## src/rtl/ping_pong_counter_mm.sv

```systemverilog
// Multi-mode bounded counter: ping-pong, wrap-up, wrap-down and hold.
// Run-time bounds and step, with saturating steps and recentring when out leaves the range.
//
// state  | meaning
// DIR_DN | counting toward min
// DIR_UP | counting toward max
module ping_pong_counter_mm #(
  parameter int WIDTH = 4
) (
  input  logic             clk,
  input  logic             rst,
  input  logic             enable,
  input  logic [1:0]       mode,
  input  logic [WIDTH-1:0] min,
  input  logic [WIDTH-1:0] max,
  input  logic [WIDTH-1:0] step,
  input  logic             flip,
  input  logic             load,
  input  logic [WIDTH-1:0] load_val,
  output logic [WIDTH-1:0] out,
  output logic             direction,
  output logic             at_bound,
  output logic             range_err
);

  typedef enum logic {
    DIR_DN = 1'b0,
    DIR_UP = 1'b1
  } dir_t;

  localparam logic [1:0] MODE_PP      = 2'b00;
  localparam logic [1:0] MODE_WRAP_UP = 2'b01;
  localparam logic [1:0] MODE_WRAP_DN = 2'b10;
  localparam logic [1:0] MODE_HOLD    = 2'b11;

  dir_t             dir_q, dir_d;
  logic [WIDTH-1:0] out_d;
  logic [WIDTH-1:0] out_up, out_dn, max_dn, min_up;
  logic             in_range;

  assign range_err = (min >= max);
  assign at_bound  = !range_err && ((out == min) || (out == max));
  assign in_range  = (out >= min) && (out <= max);
  assign direction = dir_q;

  // Differences only; operands are guaranteed ordered whenever these are used.
  assign out_up = ((max - out) <= step) ? max : out + step;
  assign out_dn = ((out - min) <= step) ? min : out - step;
  assign max_dn = ((max - min) <= step) ? min : max - step;
  assign min_up = ((max - min) <= step) ? max : min + step;

  always_comb begin
    out_d = out;
    dir_d = dir_q;
    if (load) begin
      out_d = load_val;
      dir_d = DIR_UP;
    end else if (enable && !range_err) begin
      if (!in_range) begin
        out_d = min;
        dir_d = DIR_UP;
      end else if ((mode != MODE_HOLD) && (step != '0)) begin
        case (mode)
          MODE_PP: begin
            if (flip) begin
              if (dir_q == DIR_UP) begin
                dir_d = DIR_DN;
                out_d = out_dn;
              end else begin
                dir_d = DIR_UP;
                out_d = out_up;
              end
            end else if (dir_q == DIR_UP) begin
              if (out == max) begin
                dir_d = DIR_DN;
                out_d = max_dn;
              end else begin
                out_d = out_up;
              end
            end else begin
              if (out == min) begin
                dir_d = DIR_UP;
                out_d = min_up;
              end else begin
                out_d = out_dn;
              end
            end
          end
          MODE_WRAP_UP: begin
            dir_d = DIR_UP;
            out_d = (out == max) ? min : out_up;
          end
          MODE_WRAP_DN: begin
            dir_d = DIR_DN;
            out_d = (out == min) ? max : out_dn;
          end
          default: begin
            out_d = out;
            dir_d = dir_q;
          end
        endcase
      end
    end
  end

  always_ff @(posedge clk or posedge rst) begin
    if (rst) begin
      out   <= '0;
      dir_q <= DIR_UP;
    end else begin
      out   <= out_d;
      dir_q <= dir_d;
    end
  end

endmodule

```

## config.mk

```make
export PLATFORM = asap7
export DESIGN_NAME = ping_pong_counter_mm
export DESIGN_NICKNAME = d
export VERILOG_FILES = /design/src/rtl/ping_pong_counter_mm.sv
export SDC_FILE = /design/constraint.sdc
export NUM_CORES = 1
export LEC_CHECK = 0
export ABC_AREA = 1
export ABC_CLOCK_PERIOD_IN_PS = 430
export BUFFER_PORTS_ARGS = -buffer_cell BUFx2_ASAP7_75t_R
export CORE_MARGIN = 1
export CORE_UTILIZATION = 30
export CORNER = TC
export DETAILED_ROUTE_END_ITERATION = 6
export PLACE_DENSITY_LB_ADDON = 0.1
export REMOVE_ABC_BUFFERS = 1
export SLEW_MARGIN = 20
export SYNTH_ARGS = -nofsm -noshare
export SYNTH_HDL_FRONTEND = slang
export SYNTH_SLANG_ARGS = --single-unit
```

## constraint.sdc

```tcl
# times in ps, capacitances in fF
create_clock -name clk -period 430 [get_ports clk]
set_input_delay 43 -clock clk [delete_from_list [all_inputs] [get_ports clk]]
set_output_delay 43 -clock clk [all_outputs]
set_load 3 [all_outputs]
```

**After elaboration in Yosys (flattened, before gate mapping)**

Cells that the tools add are included.

- Flip-flop bits (word level): 5
- Bits in latches: 0
- Bits in writable memories: 0
- Memory bits (read-only): 0
- Bits of input ports: 23
- Output and inout port bits: 7
- Logic and storage cells: 58
- Memories: 0

- Add/sub/neg operators: 7
- Multipliers: 0
- Divide/modulo/power cells: 0
- Magnitude comparators: 6
- Equality and inequality tests: 7
- Shift-type cells: 0
- Mux-type cells: 26
- Bitwise gates (word level): 0
- Reductions and logical operators: 10

Operator list:

| cell | number |
|---|---|
| 4-bit 2-to-1 mux | 15 |
| 4-bit subtractor | 5 |
| 4-bit less-or-equal comparator | 4 |
| 4-bit case mux with 3 select lines | 1 |
| 1-bit 2-to-1 mux | 9 |
| 4-bit adder | 2 |
| 4-bit equality test | 2 |
| 4-bit greater-or-equal comparator | 2 |
| 5-bit by 2-bit != test with 1-bit output, second input constant | 1 |
| 1-bit logical AND | 4 |
| 4-bit nonzero test | 1 |
| 3-bit by 2-bit != test with 1-bit output, second input constant | 1 |
| 1-bit case mux with 3 select lines | 1 |
| 3-bit AND reduction | 1 |
| 2-bit by 1-bit equality test with 1-bit output, second input constant | 1 |
| 2-bit equality test, second input constant | 1 |
| 2-bit logical NOT | 1 |
| 2-bit != test, second input constant | 1 |
| 2-bit nonzero test | 1 |
| 1-bit logical NOT | 1 |
| 1-bit logical OR | 1 |

**Longest topological paths before layout**

Gate-level depths: netlist (run 1).

- Depth after elaboration: 11
- Gate-level depth with buffers: 19
- Depth with buffers taken out: 18

**Worst setup path before layout (run 1)**

Ideal clock, no wire load.

- Path kind: register to register
- Start: reg out[1]
- End: reg out[2]
- Setup time: 20.7 ps
- Arrival: 473.0 ps
- Data required time: 409.3 ps
- Slack: -63.7 ps
- Stages on the path, launching flop included: 18
- Path buffers: 0
- Period minus slack after synthesis: 493.7 ps
- Cells stage by stage: DFFASRHQNx1 INVx1 FAx1 INVx1 NOR2x1 AOI21x1 NAND2x1 NOR2x1 NAND2x2 INVx2 NOR2x2 NAND2x1 AO21x1 AO21x1 AND2x2 AOI21x1 OAI21x1 NAND2x2

- Word-level cells in the longest chain between the ends: 11
- Elaborated cells on any way between the ends: 28
- Those cells by class: 4 x add/sub; 4 x order compare; 4 x eq/ne; 14 x mux; 2 x reduce/logical

RTL lines:

| element | RTL line | RTL |
|---|---|---|
| from (decl) | 20 | `output logic [WIDTH-1:0] out,` |
| from (signal assigned) | 111 | `out <= out_d;` |
| 4-bit subtractor (on tied branches) | 48, 47 |  |
| 4-bit less-or-equal comparator (on tied branches) | 48, 47 |  |
| 4-bit 2-to-1 mux (on tied branches) | 48, 47 |  |
| 4-bit 2-to-1 mux (on tied branches) | 81, 74 |  |
| 4-bit 2-to-1 mux | 73 | `end else if (dir_q == DIR_UP) begin` |
| 4-bit 2-to-1 mux | 65 | `if (flip) begin` |
| 4-bit case mux with 3 select lines | 63 | `case (mode)` |
| 4-bit 2-to-1 mux | 62 | `end else if ((mode != MODE_HOLD) && (step != '0)) begin` |
| 4-bit 2-to-1 mux | 59 | `if (!in_range) begin` |
| 4-bit 2-to-1 mux | 58 | `end else if (enable && !range_err) begin` |
| 4-bit 2-to-1 mux | 55 | `if (load) begin` |

Several ways; a longest one is shown, not always the timed one. The select of a mux whose other input is x is not followed.
A chain may end at the register's enable or synchronous reset.

**Worst setup path in the final report (run 1)**

- Start: reg out[0]
- End: reg out[2]

The elaborated chain is that of the path after synthesis.

==> results of run 1 <==
-- cells in the mapped netlist (all sizes together) --
library cell / n / area [sq um]
AND2: 16 / 1.69
AND3: 3 / 0.262
AND4: 1 / 0.102
AO21: 17 / 1.49
AO22: 1 / 0.131
AO221: 1 / 0.146
AO32: 1 / 0.117
AOI21: 48 / 5.60
AOI211: 2 / 0.350
AOI22: 1 / 0.146
BUF: 19 / 2.41
DFFASRHQN: 5 / 1.90
FA: 11 / 2.25
INV: 59 / 2.97
NAND2: 67 / 6.56
NAND3: 3 / 0.481
NOR2: 39 / 3.82
OA21: 7 / 0.714
OA211: 2 / 0.233
OAI21: 40 / 4.67
OR3: 3 / 0.262
TIEHI: 1 / 0.0437
XNOR2: 8 / 1.28
XOR2: 14 / 2.29
-- sequential cells by signal, indices dropped and copies added, names as in the netlist --
name and flops:
out 4, direction 1
-- critical path: stages, from the launching register on --
cell and delay (ps):
DFFASRHQNx1 67, NAND2x1 23, INVx1 15, FAx1 45
BUFx3 29, NAND2x1 13, OAI21x1 11, NOR2x1 17
NAND2x1 20, INVx1 13, AOI21x1 20, BUFx3 26
NAND3x1 13, AOI21x1 23, INVx1 12, AO21x1 23
AND2x2 22, AOI21x1 12, OAI21x1 16, NAND2x2 11
-- power groups by stage --
| stage | Combinational, mW | Clock [mW] | Sequential, mW |
|---|---|---|---|
| after floorplan | 0.242 | 0 | 0.0233 |
| after global placement | 0.314 | 0 | 0.0200 |
| after detailed placement | 0.314 | 0 | 0.0200 |
| after CTS | 0.317 | 0.0212 | 0.0198 |
| after global routing | 0.334 | 0.0222 | 0.0201 |
| final | 0.318 | 0.0212 | 0.0198 |
-- logic make-up after synthesis --
kind of cell               Yosys count
xor gates and xnor gates            22
adders and majority gates           11
AOI/OAI and AO/OA                  120
DFF                                  5
and+or+nand+nor                    132
buffers and inverters               78
other                                1
-- stage by stage --
stage / cell area (sq um) / setup slack, ps
3_5_place_dp: 46.1 / -23.5
5_1_grt: 46.9 / -40.0
2_1_floorplan: 37.7 / -63.7
3_3_place_gp: 46.1 / -30.0
6_report: 46.9 / -21.2
4_1_cts: 46.8 / -18.1
-- area by class of cell --
class	instances	area, sq um
fill	740	83.5
multi-input combinational	285	32.7
timing repair buffer	76	6.34
inverter	59	2.97
tap	84	2.45
sequential	5	1.90
clock buffer	4	0.379
tie	5	0.219
-- layer usage --
| layer | track usage | vias up | part of all wire |
|---|---|---|---|
| M1 | - | 1266 | - |
| M2 | 0.190 | 1799 | 0.43 |
| M3 | 0.158 | 108 | 0.49 |
| M4 | 0.0130 | 21 | 0.061 |
| M5 | 0.00646 | 0 | 0.014 |
| M6 | 0 | 0 | 0 |
| M7 | 0 | - | 0 |
-- final timing paths --
path / slack (ps) / cells past startpoint / startpoint / endpoint
max in group asynchronous: 393 / 2 / rst / direction$_DFFE_PP1P_
hold / removal: 6 / 2 / rst / out[3]$_DFFE_PP0P_
min in group clk: 36 / 4 / load_val[2] / out[2]$_DFFE_PP0P_
setup / recovery: -21 / 19 / out[0]$_DFFE_PP0P_ / out[2]$_DFFE_PP0P_
setup reg to reg: -21 / 19 / out[0]$_DFFE_PP0P_ / out[2]$_DFFE_PP0P_
hold reg to reg: 107 / 4 / out[2]$_DFFE_PP0P_ / out[2]$_DFFE_PP0P_
-- timing repair --
item                                    in CTS  in global routing
resized for setup                            1                  2
cloned                                       0                  0
pin swaps                                    2                  6
endpoints found under the setup margin       4                  4
setup buffers                                3                  1
==> results.md, run 1 <==
- Outcome: complete, but fails checks
- Failing checks: setup timing
- Worst hold margin: 5.96 ps
- Worst Path Required: 458 ps
- Post-Syn Instances: 369
- Synth warnings: 1
- Comb power frac: 0.886
- Power Total: 359 uW
- Vias in the first global route: 3145
- Synth Cell Area: 39.9 sq um
- Register bit total from synthesis: 5
- Slew @ Worst Pin: 105 ps
- Psw: 199 uW
- Clock Tree Root: BUFx4
- Main combinational cell family by area after synthesis: compound AO/OA/AOI/OAI gates
- Critical Path Start Type: flop
- Compound-cell area share of the yosys netlist: 0.341
- Commonest non-fill, non-tap cell in the layout: NAND2x1
- Ports: 30
- Clock-pin slew on the worst setup and hold paths: 12 ps
- Max Clock Skew: 1.20 ps
- RSZ-0062 raised after global routing: yes
- Max-slew violations: 0
- Syn avg cell area: 0.108 sq um
- DR vias/cell: 6.17
- PD cells: 7650 nW/um^2
- Wire length on M4: 67 um
- VDD IR max: 1.68 mV
- Max Clk Rate: 2220 MHz
- # hold bufs at CTS: 0
- Most frequent cells in the layout: NAND2x1, AOI21x1, INVx1
- Setup TNS: -75.5 ps
- Die X: 13.5 um
- M3 Wirelength: 539 um
- Flop pwr share: 0.055
- Leak Pwr: 33.9 nW
- Yosys cell types: 37
- Endpoints failing hold: 0
- Final Util: 0.360
- Number of core rows: 42
- Layout Nets: 469
- Sequential area share after synthesis: 0.0475
- Clk pwr share: 0.059
- Grt ovf: 0
- Clock Tree Buf Depth: 2
- First-pass GRT wire length: 1710 um
- WL per Instance: 2.12 um
- Share of cells above drive strength 1: 0.364
- DIE AREA: 183 sq um
- Final wirelength: 1100 um
- Hold crit path type: in2async
- Critical path arrival: 480 ps
- Critical path capture point type: flop
- DR vias: 3194
- Vert. Die Dim: 13.5 um
- Xor and xnor area share after synthesis: 0.0895
- # DRC: 0
- Fraction of the mapped netlist area in adder cells: 0.0563
- Sw Ratio: 0.555
- Post-synthesis simple-gate area fraction: 0.330
- RD Place Congestion: 0.575
- Largest net degree at the start of global routing: 14
- PortBufs: 29
- Max-slew headroom: 0.672
- Layout area overhead: 17.6%
- Ant diodes: 0
- Starting Density: 0.306
- CTS tree: built
- Clock sinks: 5
- Max-Cap Viols: 0
- # setup viols final: 4
- Slack of the critical path: -21.2 ps
- DRT iter0 DRCs: 30
- Final std cells w/o fill: 518
- Post-placement cell count: 510
- DRT Pass-1 Iters: 3
- Total GRT Usage: 0.0764
- Crit Path Max Fanout: 2
- Minimum period implied by the final worst setup slack: 451 ps
- Int Power: 160 uW
- ANT nets after route: 0
- Core area: 130 sq um
- Hpwl dp: 972 um
- Final worst path period share: 1.05
- Clock Latency Late Sink: 46 ps
- Wl on M2: 477 um
- WS Path Type: reg2reg
- # H-tree levels: 1
- CTS Buf Count: 3
No activity file was read; power rests on OpenSTA's default activity.
==> inputs of run 2 (changes only) <==
--- a/config.mk
+++ b/config.mk
@@ -12,6 +12,7 @@
 export CORE_UTILIZATION = 30
 export CORNER = TC
 export DETAILED_ROUTE_END_ITERATION = 6
+export GPL_TIMING_DRIVEN = 0
 export PLACE_DENSITY_LB_ADDON = 0.1
 export REMOVE_ABC_BUFFERS = 1
 export SLEW_MARGIN = 20
==> run 2 against run 1 <==
  * The run still ends with setup timing unresolved
  * Worst hold slack about the same
  * Maximum frequency decreased by 1.7%
  * Utilization decreased by 1.9 points
  * Total power decreased by 2.9%
  * Final cell count decreased by 6.0%
  * Setup slack got worse by 7.8 ps
  * Combinational power decreased by 3%
  * Count of clock-buffer cells in the layout unchanged
  * Final area decreased by 5.2%
  * Highest routed layer unchanged
==> results.md, run 2 (same netlist as run 1, synthesis figures left out) <==
- Outcome: complete, but fails checks (unchanged)
- Failing checks: setup timing (unchanged)
- Fillers: 700 (was 740)
- Layout area overhead: 11.5% (was 17.6%)
- Minimum period implied by the final worst setup slack: 459 ps (was 451 ps)
- Max reg flops: 4 (unchanged)
- Die X: 13.5 um (unchanged)
- PD cells: 7830 nW/um^2 (was 7650 nW/um^2)
- Ports: 30 (unchanged)
- Multi-input logic area: 32.9 sq um (was 32.7 sq um)
- Core area: 130 sq um (unchanged)
- PortBufs: 29 (unchanged)
- Largest net degree at the start of global routing: 14 (unchanged)
- Crit Path Max Fanout: 3 (was 2)
- Endpoints failing hold: 0 (unchanged)
- CP max stage delay: 66 ps (was 67 ps)
- Post-placement cell count: 467 (was 510)
- Hold crit path type: in2async (unchanged)
- # DRC: 0 (unchanged)
- Starting Density: 0.306 (unchanged)
- Ant diodes: 0 (unchanged)
- CTS tree: built (unchanged)
- FF/Latch Area: 1.90 sq um (unchanged)
- Leak Pwr: 30.9 nW (was 33.9 nW)
- DIE AREA: 183 sq um (unchanged)
- RD Place Congestion: 0.548 (was 0.575)
- Commonest non-fill, non-tap cell in the layout: NAND2x1 (unchanged)
- Clock Latency Late Sink: 45 ps (was 46 ps)
- DR vias: 3088 (was 3194)
- VDD IR max: 2.09 mV (was 1.68 mV)
- CTS Buf Count: 3 (unchanged)
- Largest Register: out (unchanged)
- Final wirelength: 1020 um (was 1100 um)
- Critical Path Start: out[0]$_DFFE_PP0P_ (unchanged)
- # hold bufs at CTS: 0 (unchanged)
- ANT nets after route: 0 (unchanged)
- Critical Path Start Type: flop (unchanged)
- Most frequent cells in the layout: NAND2x1, AOI21x1, INVx1 (unchanged)
- DRT iter0 DRCs: 36 (was 30)
- Int Power: 151 uW (was 160 uW)
- Critical path arrival: 488 ps (was 480 ps)
- DRT Pass-1 Iters: 3 (unchanged)
- Hpwl dp: 846 um (was 972 um)
- R2R Path Start: out[0]$_DFFE_PP0P_ (unchanged)
- Final Util: 0.341 (was 0.360)
- Max-slew headroom: 0.665 (was 0.672)
- # setup viols final: 4 (unchanged)
- WL per Instance: 2.09 um (was 2.12 um)
- Psw: 198 uW (was 199 uW)
- Number of core rows: 42 (unchanged)
- Share of cells above drive strength 1: 0.330 (was 0.364)
- Layout Nets: 438 (was 469)
- Clock-pin slew on the worst setup and hold paths: 11 ps (was 12 ps)
- Vias in the first global route: 2871 (was 3145)
- Slew @ Worst Pin: 107 ps (was 105 ps)
- Critical path capture point type: flop (unchanged)
- Design area: 44.5 sq um (was 46.9 sq um)
- Clk pwr share: 0.058 (was 0.059)
- Worst Path Required: 459 ps (was 458 ps)
- Max Clock Skew: 1.19 ps (was 1.20 ps)
- RSZ-0062 raised after global routing: yes (unchanged)
- Flop pwr share: 0.056 (was 0.055)
- Clock Tree Buf Depth: 2 (unchanged)
- Max Clk Rate: 2180 MHz (was 2220 MHz)
- Sw Ratio: 0.567 (was 0.555)
- Slowest cell on the critical path: DFFASRHQNx1 (unchanged)
- WS Path Type: reg2reg (unchanged)
- First-pass GRT wire length: 1570 um (was 1710 um)
- DR vias/cell: 6.34 (was 6.17)
- Max-slew violations: 0 (unchanged)
- Vert. Die Dim: 13.5 um (unchanged)
- Max-Cap Viols: 0 (unchanged)
- Placement Cell Area: 42.2 sq um (was 46.1 sq um)
- Grt ovf: 0 (unchanged)
- Clock sinks: 5 (unchanged)
- Clock Tree Root: BUFx4 (unchanged)
- Final std cells w/o fill: 487 (was 518)
- Slack of the critical path: -29.1 ps (was -21.2 ps)
- Final worst path period share: 1.07 (was 1.05)
- Total GRT Usage: 0.0699 (was 0.0764)
- # H-tree levels: 1 (unchanged)
- Critical-path cell list: BUFx3, NOR2x2, FAx1, INVx1, NOR2x1, AOI21x1, NAND2x1, NOR2x1, NAND2x2, INVx2, NOR2x2, NAND2x1, AO21x1, AO21x1, AND2x2, AOI21x1, OAI21x1, NAND2x2 (was NAND2x1, INVx1, FAx1, BUFx3, NAND2x1, OAI21x1, NOR2x1, NAND2x1, INVx1, AOI21x1, BUFx3, NAND3x1, AOI21x1, INVx1, AO21x1, AND2x2, AOI21x1, OAI21x1, NAND2x2)
- Comb power frac: 0.886 (about the same)
-- run 2: path summary, 6_finish.rpt --
path	to	slack (ps)	cells after the start
max	out[0]$_DFFE_PP0P_	-29	18
min	out[2]$_DFFE_PP0P_	6	2
max reg2reg	out[0]$_DFFE_PP0P_	-29	18
min reg2reg	out[2]$_DFFE_PP0P_	102	4
max in group asynchronous	direction$_DFFE_PP1P_	395	2
min in group clk	out[0]$_DFFE_PP0P_	39	4
-- run 2: per-stage QoR --
step	hold WS [ps]	setup slack [ps]	total power, mW	TNS, ps
6_report	5.93	-29.1	0.348	-106
5_1_grt	5.25	-50.7	0.366	-198
4_1_cts	5.52	-31.4	0.341	-114
3_5_place_dp	52.6	-104	0.307	-400
3_3_place_gp	52.4	-107	0.307	-407
2_1_floorplan	33.1	-63.7	0.265	-227
-- run 2: power by group through the flow --
| stage | Sequential (mW) | Clock, mW | Combinational [mW] |
|---|---|---|---|
| 2_1_floorplan | 0.0233 | 0 | 0.242 |
| 3_3_place_gp | 0.0250 | 0 | 0.282 |
| 3_5_place_dp | 0.0251 | 0 | 0.282 |
| 4_1_cts | 0.0195 | 0.0206 | 0.301 |
| 5_1_grt | 0.0198 | 0.0212 | 0.325 |
| 6_report | 0.0195 | 0.0203 | 0.309 |
-- run 2: worst max-delay path, delay by kind of cell, from the launching register on --
family	cells	cell delay, ps
AOI/OAI and AO/OA	5	98
DFF	1	66
buffers and inverters	3	65
and+or+nand+nor	9	157
adders and majority gates	1	52
-- run 2: layout make-up --
type,instances,share of cell area
multi-input cells,285,0.739
repair buffers,45,0.0816
inverters,59,0.0682
well taps,84,0.0550
flip-flops and latches,5,0.0426
clock buffers,4,0.00852
tie cells,5,0.00491
-- run 2: timing repair --
action / in CTS / in global routing
pin swaps: 9 / 12
setup buffers: 12 / 4
gates resized for setup: 2 / 8
setup endpoints to repair: 5 / 5
-- run 2: metal layers --
| metal | track usage | routed length, um |
|---|---|---|
| M5 | 0.00739 | 18 |
| M7 | 0 | 0 |
| M4 | 0.00552 | 51 |
| M6 | 0 | 0 |
| M2 | 0.182 | 456 |
| M3 | 0.141 | 491 |
==> inputs of run 3 (changes only) <==
--- a/config.mk
+++ b/config.mk
@@ -5,7 +5,6 @@
 export SDC_FILE = /design/constraint.sdc
 export NUM_CORES = 1
 export LEC_CHECK = 0
-export ABC_AREA = 1
 export ABC_CLOCK_PERIOD_IN_PS = 430
 export BUFFER_PORTS_ARGS = -buffer_cell BUFx2_ASAP7_75t_R
 export CORE_MARGIN = 1
==> run 3 against run 2 <==
  * Total power grew 3.2%
  * Highest routed layer unchanged
  * Clock skew shrank 0.25 ps
  * The run still ends with setup timing unresolved
  * Final cell count shrank 14%
  * Largest power group unchanged
  * Final area shrank 6.1%
  * Setup slack gained 4.4 ps
  * Combinational power grew 4%
  * Sequential power shrank 2%
  * Wire length grew 0.59%
==> results.md, run 3 <==
- Leak Pwr: 29.6 nW (was 30.9 nW)
- Synth warnings: 1 (unchanged)
- DIE AREA: 170 sq um (was 183 sq um)
- Core area: 119 sq um (was 130 sq um)
- Psw: 165 uW (was 198 uW)
- Area share of the largest cell type after synthesis: 0.114 (was 0.140)
- Share of cells above drive strength 1: 0.540 (was 0.330)
- Crit Path Max Fanout: 7 (was 3)
- Most frequent cells in the layout: BUFx2, INVx1, XNOR2x2 (was NAND2x1, AOI21x1, INVx1)
- Yosys cell types: 43 (was 37)
- # setup viols final: 4 (unchanged)
- Critical path arrival: 481 ps (was 488 ps)
- Hold crit path type: in2async (unchanged)
- Design area: 41.8 sq um (was 44.5 sq um)
- DRT Pass-1 Iters: 4 (was 3)
- Total GRT Usage: 0.0743 (was 0.0699)
- Max Clock Skew: 0.949 ps (was 1.19 ps)
- Pre-CTS setup slack: -158 ps (was -104 ps)
- # DRC: 0 (unchanged)
- Clock Latency Late Sink: 45 ps (about the same)
- R2R Path Start: out[1]$_DFFE_PP0P_ (was out[0]$_DFFE_PP0P_)
- Failing checks: setup timing (unchanged)
- Ranking of synthesized cells by area: XNOR2x2, FAx1, AND2x2, AO31x2, DFFASRHQNx1 (was AOI21x1, NAND2x1, OAI21x1, NOR2x1, FAx1)
- RD Place Congestion: 0.582 (was 0.548)
- Layout area overhead: 14.2% (was 11.5%)
- Layout Nets: 374 (was 438)
- Int Power: 194 uW (was 151 uW)
- Async set-reset flop share out of synthesis: 1.00 (unchanged)
- Clock Tree Buf Depth: 2 (unchanged)
- Max-slew violations: 0 (unchanged)
- ANT nets after route: 0 (unchanged)
- Ant diodes: 0 (unchanged)
- Clock-pin slew on the worst setup and hold paths: 11 ps (about the same)
- First-pass GRT wire length: 1570 um (about the same)
- Most frequent cell after synthesis: INVx1 (was NAND2x1)
- R2R cell count: 12 (was 18)
- Clk pwr share: 0.057 (was 0.058)
- PD cells: 8600 nW/um^2 (was 7830 nW/um^2)
- Comb power frac: 0.890 (was 0.886)
- Slew @ Worst Pin: 128 ps (was 107 ps)
- Critical path capture point type: flop (unchanged)
- Final worst path period share: 1.06 (was 1.07)
- Die X: 13.0 um (was 13.5 um)
- Vias in the first global route: 2760 (was 2871)
- Max Clk Rate: 2200 MHz (was 2180 MHz)
- Post-Syn Instances: 303 (was 369)
- Commonest cells in the netlist: INVx1, XNOR2x2, AND2x2 (was NAND2x1, AOI21x1, INVx1)
- Sw Ratio: 0.460 (was 0.567)
- Starting Density: 0.308 (was 0.306)
- Flop pwr share: 0.053 (was 0.056)
- Top_reg_cell synth: DFFASRHQNx1 (unchanged)
- Ports: 30 (unchanged)
- Register bit total from synthesis: 5 (unchanged)
- Final wirelength: 1020 um (about the same)
- CTS tree: built (unchanged)
- Max-slew headroom: 0.600 (was 0.665)
- Placement Cell Area: 39.1 sq um (was 42.2 sq um)
- Minimum period implied by the final worst setup slack: 455 ps (was 459 ps)
- WS Path Type: reg2reg (unchanged)
- Synth Cell Area: 36.6 sq um (was 39.9 sq um)
- Hpwl dp: 775 um (was 846 um)
- # hold bufs at CTS: 0 (unchanged)
- Commonest non-fill, non-tap cell in the layout: BUFx2 (was NAND2x1)
- Syn avg cell area: 0.121 sq um (was 0.108 sq um)
- Worst r2r dst: out[1]$_DFFE_PP0P_ (was out[0]$_DFFE_PP0P_)
- DR vias/cell: 7.01 (was 6.34)
- Largest Register: out (unchanged)
- Slack of the critical path: -24.7 ps (was -29.1 ps)
- Worst Path Required: 456 ps (was 459 ps)
- Clock Tree Root: BUFx4 (unchanged)
- Number of core rows: 40 (was 42)
- Critical Path Start Type: flop (unchanged)
- Max reg flops: 4 (unchanged)
- Sequential area share after synthesis: 0.0518 (was 0.0475)
- Grt ovf: 0 (unchanged)
- Max-Cap Viols: 0 (unchanged)
- Endpoints failing hold: 0 (unchanged)
- Outcome: complete, but fails checks (unchanged)
- DRT iter0 DRCs: 69 (was 36)
- CTS Buf Count: 3 (unchanged)
- DR vias: 2936 (was 3088)
- Cell accounting for the most synthesized area: XNOR2x2 (was AOI21x1)
- PortBufs: 29 (unchanged)
- # H-tree levels: 1 (unchanged)
- Internal reg-to-reg setup slack: -25 ps (was -29 ps)
- RSZ-0062 raised after global routing: yes (unchanged)
- Vert. Die Dim: 13.0 um (was 13.5 um)
- Clock sinks: 5 (unchanged)
- Largest net degree at the start of global routing: 15 (was 14)
- VDD IR max: 3.11 mV (was 2.09 mV)
- WL per Instance: 2.44 um (was 2.09 um)
==> run 3: cell count changes after synthesis, moves of 8 or more <==
cell	delta
AOI21x1	-43
NAND2x1	-42
OAI21x1	-37
NOR2x1	-22
XNOR2x2	+18
INVx1	-17
AND2x2	+13
NAND2x2	-12
OR3x1	+11
AO31x2	+9
OR2x2	+9
AND4x1	+8
==> run 3: stage by stage <==
| step | utilization | std cells | total power, mW | TNS (ps) | hold WS (ps) |
|---|---|---|---|---|---|
| after floorplan | - | 284 | 0.264 | -370 | 33.1 |
| after global placement | 0.328 | 393 | 0.307 | -641 | 52.3 |
| after detailed placement | 0.328 | 393 | 0.307 | -621 | 52.0 |
| after CTS | 0.350 | 418 | 0.359 | -96.6 | 5.38 |
| after global routing | 0.351 | 419 | 0.377 | -163 | 6.15 |
| final | 0.351 | 419 | 0.360 | -88.9 | 4.88 |
==> run 3: kinds of logic after synthesis <==
| group | share of synthesized area |
|---|---|
| buffers and inverters | 0.0988 |
| xor gates and xnor gates | 0.154 |
| and+or+nand+nor | 0.254 |
| adders and majority gates | 0.0828 |
| other | 0.00119 |
| DFF | 0.0518 |
| AOI/OAI and AO/OA | 0.358 |
==> run 3: layout make-up <==
class | count | area (sq um)
fillers | 639 | 77.2
multi-input cells | 242 | 31.2
repair buffers | 51 | 4.29
well taps | 80 | 2.33
flip-flops and latches | 5 | 1.90
inverters | 32 | 1.50
clock buffers | 4 | 0.379
tie cells | 5 | 0.219
==> run 3: critical path, cell delays in order, from the launching register on <==
cell,delay (ps)
DFFASRHQNx1,65
BUFx3,30
INVx4,11
FAx1,49
INVx1,17
OA211x2,33
OR4x1,48
AOI221x1,23
OR3x2,34
AOI211x1,30
OR5x1,56
AO31x2,22
AOI22x1,13
==> run 3: layer usage <==
metal,wire length [um],vias to the layer above,part of all wire,GRT usage
M2,442,1664,0.43,0.188
M3,490,141,0.48,0.152
M1,-,1119,-,-
M5,15,0,0.015,0.00984
M7,0,-,0,0
M6,0,0,0,0
M4,75,12,0.073,0.00833
==> run 3: worst max path at each step <==
| stage | from | endpoint | slack [ps] | cells after the start |
|---|---|---|---|---|
| global placement | out[1]$_DFFE_PP0P_ | out[1]$_DFFE_PP0P_ | -163 | 11 |
| CTS | out[0]$_DFFE_PP0P_ | out[2]$_DFFE_PP0P_ | -26 | 13 |
| floorplan | out[1]$_DFFE_PP0P_ | out[1]$_DFFE_PP0P_ | -101 | 11 |
| detailed placement | out[1]$_DFFE_PP0P_ | out[1]$_DFFE_PP0P_ | -158 | 11 |
| finish | out[1]$_DFFE_PP0P_ | out[1]$_DFFE_PP0P_ | -25 | 12 |
| global route | out[1]$_DFFE_PP0P_ | out[1]$_DFFE_PP0P_ | -42 | 12 |
==> run 3: what timing repair did <==
action                                 in CTS  in global routing
setup endpoints to repair                   6                  5
endpoints found under the hold margin       0                  0
setup buffers                              21                  1
pin swaps                                  11                  6
resized for setup                           9                  4
==> run 3: power groups by stage <==
| stage | combinational [mW] | sequential [mW] | clock (mW) |
|---|---|---|---|
| 2_1_floorplan | 0.239 | 0.0252 | 0 |
| 3_3_place_gp | 0.278 | 0.0291 | 0 |
| 3_5_place_dp | 0.278 | 0.0290 | 0 |
| 4_1_cts | 0.319 | 0.0191 | 0.0206 |
| 5_1_grt | 0.336 | 0.0194 | 0.0213 |
| 6_report | 0.320 | 0.0191 | 0.0203 |
